$ cat config.mk
export PLATFORM = ihp-sg13g2
export DESIGN_NAME = wb_regfile
export DESIGN_NICKNAME = d
export VERILOG_FILES = /design/src/rtl/wb_regfile_pkg.sv /design/src/rtl/wb_regfile_wb_mux.sv /design/src/rtl/wb_regfile.sv
export SDC_FILE = /design/constraint.sdc
export NUM_CORES = 2
export LEC_CHECK = 0
export ABC_CLOCK_PERIOD_IN_PS = 2400
export BUFFER_PORTS_ARGS = -buffer_cell sg13g2_buf_2
export CORE_MARGIN = 25
export CORE_UTILIZATION = 25
export DETAILED_ROUTE_END_ITERATION = 8
export GPL_ROUTABILITY_DRIVEN = 1
export PLACE_DENSITY = 0.38
export SKIP_LAST_GASP = 1
export SLEW_MARGIN = 20
export SYNTH_ARGS = -nofsm -noshare
export SYNTH_HDL_FRONTEND = slang
export SYNTH_SLANG_ARGS = --single-unit
$ cat constraint.sdc
create_clock -name clk -period 2.4 [get_ports clk]
set_input_delay 0.48 -clock clk [delete_from_list [all_inputs] [get_ports clk]]
set_output_delay 0.48 -clock clk [all_outputs]
set_load 0.05 [all_outputs]
$ cat src/rtl/wb_regfile_pkg.sv
// Shared constants and helpers for the writeback register file.
// Replaces the legacy defines: datapath width, register address width, zero register.
// Optional feature REGFILE_BYPASS_EN is selected per build in wb_regfile.sv.
package wb_regfile_pkg;

    localparam int WIDTH      = 32;
    localparam int REG_ADDR_W = 5;
    localparam int CNT_W      = 32;

    localparam logic [REG_ADDR_W-1:0] REG_ZERO = 5'd0;

    // A writeback commits only when enabled and not aimed at the hardwired zero register.
    function automatic logic commit_ok(input logic                  we,
                                       input logic [REG_ADDR_W-1:0] addr);
        return we && (addr != REG_ZERO);
    endfunction

endpackage

$ cat src/rtl/wb_regfile_wb_mux.sv
// 2:1 writeback select: load data when sel=1, ALU result otherwise.
// Latency: zero (combinational).
// Backpressure: none; pure datapath.
module wb_mux #(
    parameter int DATA_W = 32
) (
    input  logic              sel,
    input  logic [DATA_W-1:0] alu_dat,
    input  logic [DATA_W-1:0] load_dat,
    output logic [DATA_W-1:0] result
);

    assign result = sel ? load_dat : alu_dat;

endmodule

$ cat src/rtl/wb_regfile.sv
// Writeback-stage register file: 32 GPRs (r0 hardwired zero), two async read ports, commit counter.
// Latency: write lands on the rising clk edge; reads and wb_result are combinational.
// Backpressure: none; one writeback accepted per cycle. REGFILE_BYPASS_EN adds write-through reads.
module wb_regfile
    import wb_regfile_pkg::*;
#(
    parameter int DATA_W = WIDTH,
    parameter int ADDR_W = REG_ADDR_W,
    parameter int DEPTH  = 32
) (
    input  logic              clk,
    input  logic              rst,
    input  logic              regwrite_wb,
    input  logic              memtoreg_wb,
    input  logic [DATA_W-1:0] aluout_wb,
    input  logic [DATA_W-1:0] readdata_wb,
    input  logic [ADDR_W-1:0] regaddr_wb,
    input  logic [ADDR_W-1:0] rs_addr,
    input  logic [ADDR_W-1:0] rt_addr,
    output logic [DATA_W-1:0] rs_data,
    output logic [DATA_W-1:0] rt_data,
    output logic [DATA_W-1:0] wb_result,
    output logic [CNT_W-1:0]  wb_count
);

    logic [DATA_W-1:0] regs [DEPTH];
    logic [CNT_W-1:0]  cnt_q;
    logic              commit;

    wb_mux #(.DATA_W(DATA_W)) u_wb_mux (
        .sel      (memtoreg_wb),
        .alu_dat  (aluout_wb),
        .load_dat (readdata_wb),
        .result   (wb_result)
    );

    assign commit = commit_ok(regwrite_wb, regaddr_wb);

    always_ff @(posedge clk or negedge rst) begin
        if (!rst) begin
            for (int i = 0; i < DEPTH; i++) begin
                regs[i] <= '0;
            end
            cnt_q <= '0;
        end else if (commit) begin
            regs[regaddr_wb] <= wb_result;
            cnt_q            <= cnt_q + 1'b1;
        end
    end

    assign wb_count = cnt_q;

`ifdef REGFILE_BYPASS_EN
    // Write-through: a reader of the register being committed sees the new value this cycle.
    always_comb begin
        rs_data = regs[rs_addr];
        rt_data = regs[rt_addr];
        if (commit && (regaddr_wb == rs_addr)) rs_data = wb_result;
        if (commit && (regaddr_wb == rt_addr)) rt_data = wb_result;
        if (rs_addr == REG_ZERO) rs_data = '0;
        if (rt_addr == REG_ZERO) rt_data = '0;
    end
`else
    always_comb begin
        rs_data = regs[rs_addr];
        rt_data = regs[rt_addr];
        if (rs_addr == REG_ZERO) rs_data = '0;
        if (rt_addr == REG_ZERO) rt_data = '0;
    end
`endif

endmodule

# Yosys cells after proc, flatten, opt, wreduce, memory -nomap -nowiden
# Index checks and enable logic that the tools add are counted.
# word_totals
reg_bits	1056
latch_bits	0
ramBits	0
mem_bits_ro	0
out_inout_bits	128
elab_cells	58
n_memories	0
# classes
n_addsub	1
n_mul	0
n_div	0
n_lt_le_gt_ge	4
eq_ne	0
shift	0
muxes	12
bitwise	3
reduce_logical	5
# op_table
operator	count
$bwmux W1024	1
$bmux W32 S5	2
$mux W32	8
$demux W32 S5	1
$add A32 B1 Y32 const B	1
$ge A6 B6 Y1 const B	3
$not A5 Y6	3
$logic_not A5 Y1	2
$lt A6 B1 Y1 const B	1
$reduce_bool A5 Y1	1
$logic_and A1 B1 Y1	2

# Depth between registers and ports, before layout
# depth
depth_word	6
mapped_depth	9

# Modules after synthesis
# A second synthesis with hierarchy kept.
# hier_totals
hier_cells	3659
hier_area_um2	101070.1
# modules_own_cells
module	n_inst	cells_each	area_per_inst_um2	seq_area_each_um2
wb_regfile	1	3623	100304.4	50164.5
wb_mux	1	36	765.7	0.0

# Least setup slack after synthesis
# No wires, ideal clock.
# synth_path
kind	input-to-output
start	input port rs_addr[2]
end	output port rs_data[16]
arrival_ps	1781
setup_slack_ps	139
path_stages	7
n_path_buf	3
path_cell_list	buf_2 > buf_4 > buf_4 > mux4_1 > mux2_1 > nor2_1 > nor4_1
# synth_via
elab_chain_len	5
# synth_lines
element	line	text
from (decl)	wb_regfile.sv:18	input logic [ADDR_W-1:0] rs_addr,
$not A5 Y6 (implied by the code)	wb_regfile.sv:65	rs_data = regs[rs_addr];
$bmux W32 S5	wb_regfile.sv:65	
$mux W32 (implied by the code) (2 in series)	wb_regfile.sv:65	
$mux W32 (*)	wb_regfile.sv:67	if (rs_addr == REG_ZERO) rs_data = '0;
to (decl)	wb_regfile.sv:20	output logic [DATA_W-1:0] rs_data,
# Every way passes the cells marked *; elsewhere a longest branch is shown, timed or not. The select of a mux whose other input is x is not followed.

# Worst setup path in the final report
# layout_path
start	input port rt_addr[4]
end	output port rt_data[8]
# layout_via
elab_chain_len	5
# layout_lines
element	line	text
from (decl)	wb_regfile.sv:19	input logic [ADDR_W-1:0] rt_addr,
$not A5 Y6 (implied by the code)	wb_regfile.sv:66	rt_data = regs[rt_addr];
$bmux W32 S5	wb_regfile.sv:66	
$mux W32 (implied by the code) (2 in series)	wb_regfile.sv:66	
$mux W32 (*)	wb_regfile.sv:68	if (rt_addr == REG_ZERO) rt_data = '0;
to (decl)	wb_regfile.sv:21	output logic [DATA_W-1:0] rt_data,
# Marked as above.

==> out/qor.txt <==
first-pass GRT wire length -> 428 mm
LEAKAGE -> 18,500 nW
gpl congestion -> 0.486
Top Ports -> 211
initial core utilization -> 25.2%
post-synthesis sequential area ratio -> 49.8%
DR iter-0 viols -> 2,245
Core Region -> 0.401 mm^2
fin crit share -> 96.2%
DR WL Metal3 -> 149 mm
GR Overflow Total -> 0
Finished Layout Cells -> 5,943
WL/cell -> 52.4 um
Post-Route WL -> 311 mm
final setup vio count -> 0
failing checks -> fanout limit
CTS Buffer Depth -> 4
PD cells -> 470 mW/mm^2
HP Class -> flop to flop
largest net degree at the start of global routing -> 17
relative slew slack -> 78.0%
crit path max fanout -> 8
ratio of cells with drive above 1 in the final layout -> 16.3%
max-slew violation count -> 0
Fmax -> 433 MHz
Arr. time, crit path -> 1.83 ns
MaxCap Viol Count -> 0
Fin Setup TNS -> 0 ns
crit path time final -> 2.31 ns
Worst Setup Path Type -> input pin to output port
Detailed Place HPWL -> 241 mm
outcome -> complete, but fails checks
TritonRoute pass-1 iters -> 6
CTS buffer count -> 177
WP data required -> 1.92 ns
DIE AREA -> 0.469 mm^2
clock tree sinks -> 1,024
Post-Place Cells -> 5,745
Post-DRT Antenna Nets -> 0
syn nets -> 4,995
maximum VDD drop -> 8.63 mV
fillers -> 26,028
H-tree Lvls -> 5
worst stage delay on the critical path -> 0.18 ns
Mapped Cells -> 4,912
crit path cell chain -> buf_2 > nor2_1 > buf_4 > nor2b_2 > buf_8 > buf_2 > a22oi_1 > nand2_2 > buf_4
yosys warns -> 1
Design Area, Final -> 0.119 mm^2
Worst-Skew Late Latency -> 0.43 ns
Final #Nets -> 6,028
R2R setup slack -> 0.88 ns
Post-DP Area -> 0.110 mm^2
final setup margin -> 0.0921 ns
Die Ht -> 685 um
Most used DFF post-synth -> dfrbpq_1
Hold Fails Final Rpt -> 0
worst clock skew -> 0.00376 ns
WL Metal4 -> 3.40 mm
flip-flop and latch count after synthesis -> 1,024
Mapped Area -> 0.101 mm^2
vias per inst -> 7.19
Startpoint Class -> input pin
Worst-Margin Slew -> 0.553 ns
pre-CTS setup slack -> -0.387 ns
vias in the first global route -> 45,336
initial antenna violation count -> 8
DRC viols -> 0
Crit-path slowest cell -> buf_2
Rows -> 167
Total GRT Usage -> 8.32%
unrepaired setup endpoints after global routing -> true
Metal2 WL -> 158 mm
vias -> 42,714
PortBufs -> 210
syn_area_per_cell -> 20.5 um^2
clk root buf -> buf_16
max-fanout violation count -> 1
crit end category -> output port
Synth-to-Final Area Change -> 17.7%
Clock transition at path regs -> 0.02 ns
CTS tree -> done
Distinct cells, synth -> 35
tap cells -> 0
chip width -> 685 um
n_diodes -> 0
==> stage by stage <==
| stage | power, mW | hold slack [ns] | util [%] |
|---|---|---|---|
| 4_1_cts | 55.9 | 0.231 | 29.6 |
| 6_report | 55.8 | 0.276 | 29.6 |
| 3_3_place_gp | 39.2 | 0.271 | 27.4 |
| 2_1_floorplan | 35.6 | 0.272 | - |
| 3_5_place_dp | 39.3 | 0.276 | 27.4 |
| 5_1_grt | 57.7 | 0.250 | 29.6 |
==> final cells by class <==
| class | count | area, um^2 | area share [%] |
|---|---|---|---|
| Multi-Input combinational cell | 3270 | 43800 | 36.9 |
| Sequential cell | 1024 | 50200 | 42.3 |
| Inverter | 44 | 243 | 0.205 |
| Timing Repair Buffer | 1428 | 16400 | 13.9 |
| Clock buffer | 177 | 8030 | 6.76 |
==> cell usage after synthesis (43+ instances only) <==
cell | count | share of area (%)
a21oi_1 | 945 | 8.5
a22oi_1 | 113 | 1.2
buf_1 | 109 | 0.78
buf_2 | 258 | 2.3
buf_4 | 149 | 2.1
buf_8 | 57 | 1.3
dfrbpq_1 | 1024 | 50
inv_1 | 43 | 0.23
mux2_1 | 153 | 2.8
mux4_1 | 489 | 18
nand2_1 | 249 | 1.8
nor2_1 | 955 | 6.9
nor2b_1 | 72 | 0.65
o21ai_1 | 153 | 1.4
==> power breakdown <==
part	total, mW	switching (mW)	internal, mW
Combinational	8.97	4.42	4.55
Sequential	30.2	2.16	28.1
Clock	16.6	5.81	10.7
==> timing repair <==
action                     CTS  global route
pin swaps                    7             8
setup endpoints to repair   58            35
setup buffers               22             3
resized for setup           66            21
hold buffers                 0             0
==> cells in the final DEF, fill, tap and decap left out, types with 2 or more instances in the layout <==
master,n
mux4_1,489
a22oi_1,113
xor2_1,11
nand2_1,236
nor3_2,9
a21oi_2,2
nor4_2,3
nor2b_1,67
or3_1,4
dfrbpq_1,1023
nor2b_2,5
o21ai_1,153
nand2_2,14
or3_2,2
nor2_1,954
or2_1,3
nand3b_1,4
xnor2_1,21
nand2b_1,7
buf_8,207
and2_1,14
nand4_1,9
a221oi_1,22
nor3_1,13
a21oi_1,944
inv_1,42
nand3_1,11
inv_2,2
buf_16,211
mux2_1,153
buf_4,87
or4_1,3
buf_2,425
buf_1,675
==> critical path: cells and delay by family <==
| kind | cells | cell delay, ns |
|---|---|---|
| AO/OA/AOI/OAI | 1 | 0.14 |
| buffers and inverters | 5 | 0.79 |
| AND/OR/NAND/NOR | 3 | 0.40 |
==> cell families (layout without fill, tap and decap cells) <==
kind of cell    count (synthesis)  in the layout  share of synthesized area [%]
simple gates                 1361           1361                           10.2
flops                        1024           1024                           49.8
compound gates               1235           1235                           11.4
buf+inv                       618           1649                           6.87
xor+xnor                       32             32                          0.461
mux                           642            642                           21.2
==> layer usage <==
layer / GRT usage (%) / share of wire [%] / vias up
Metal4: 0.0121 / 1.1 / 2
Metal1: - / - / 21071
Metal2: 19.0 / 51 / 21150
Metal5: 0 / 0.0051 / -
Metal3: 14.6 / 48 / 491
==> sequential cells by signal, summed over array words and instances, names as in the netlist <==
signal    cells
wb_count     32
regs        992
==> worst paths after layout <==
kind,cells after the start,from,endpoint
worst max-delay path,9,rt_addr[4],rt_data[8]
worst min-delay path,1,wb_count[31],wb_count[31]
worst max register to register,6,wb_count[6],wb_count[24]
worst min register to register,1,wb_count[31],wb_count[31]
max in group asynchronous,5,rst,regs[79]
min in group asynchronous,2,rst,regs[272]
Note: power is estimated with default switching activity, not from simulation.
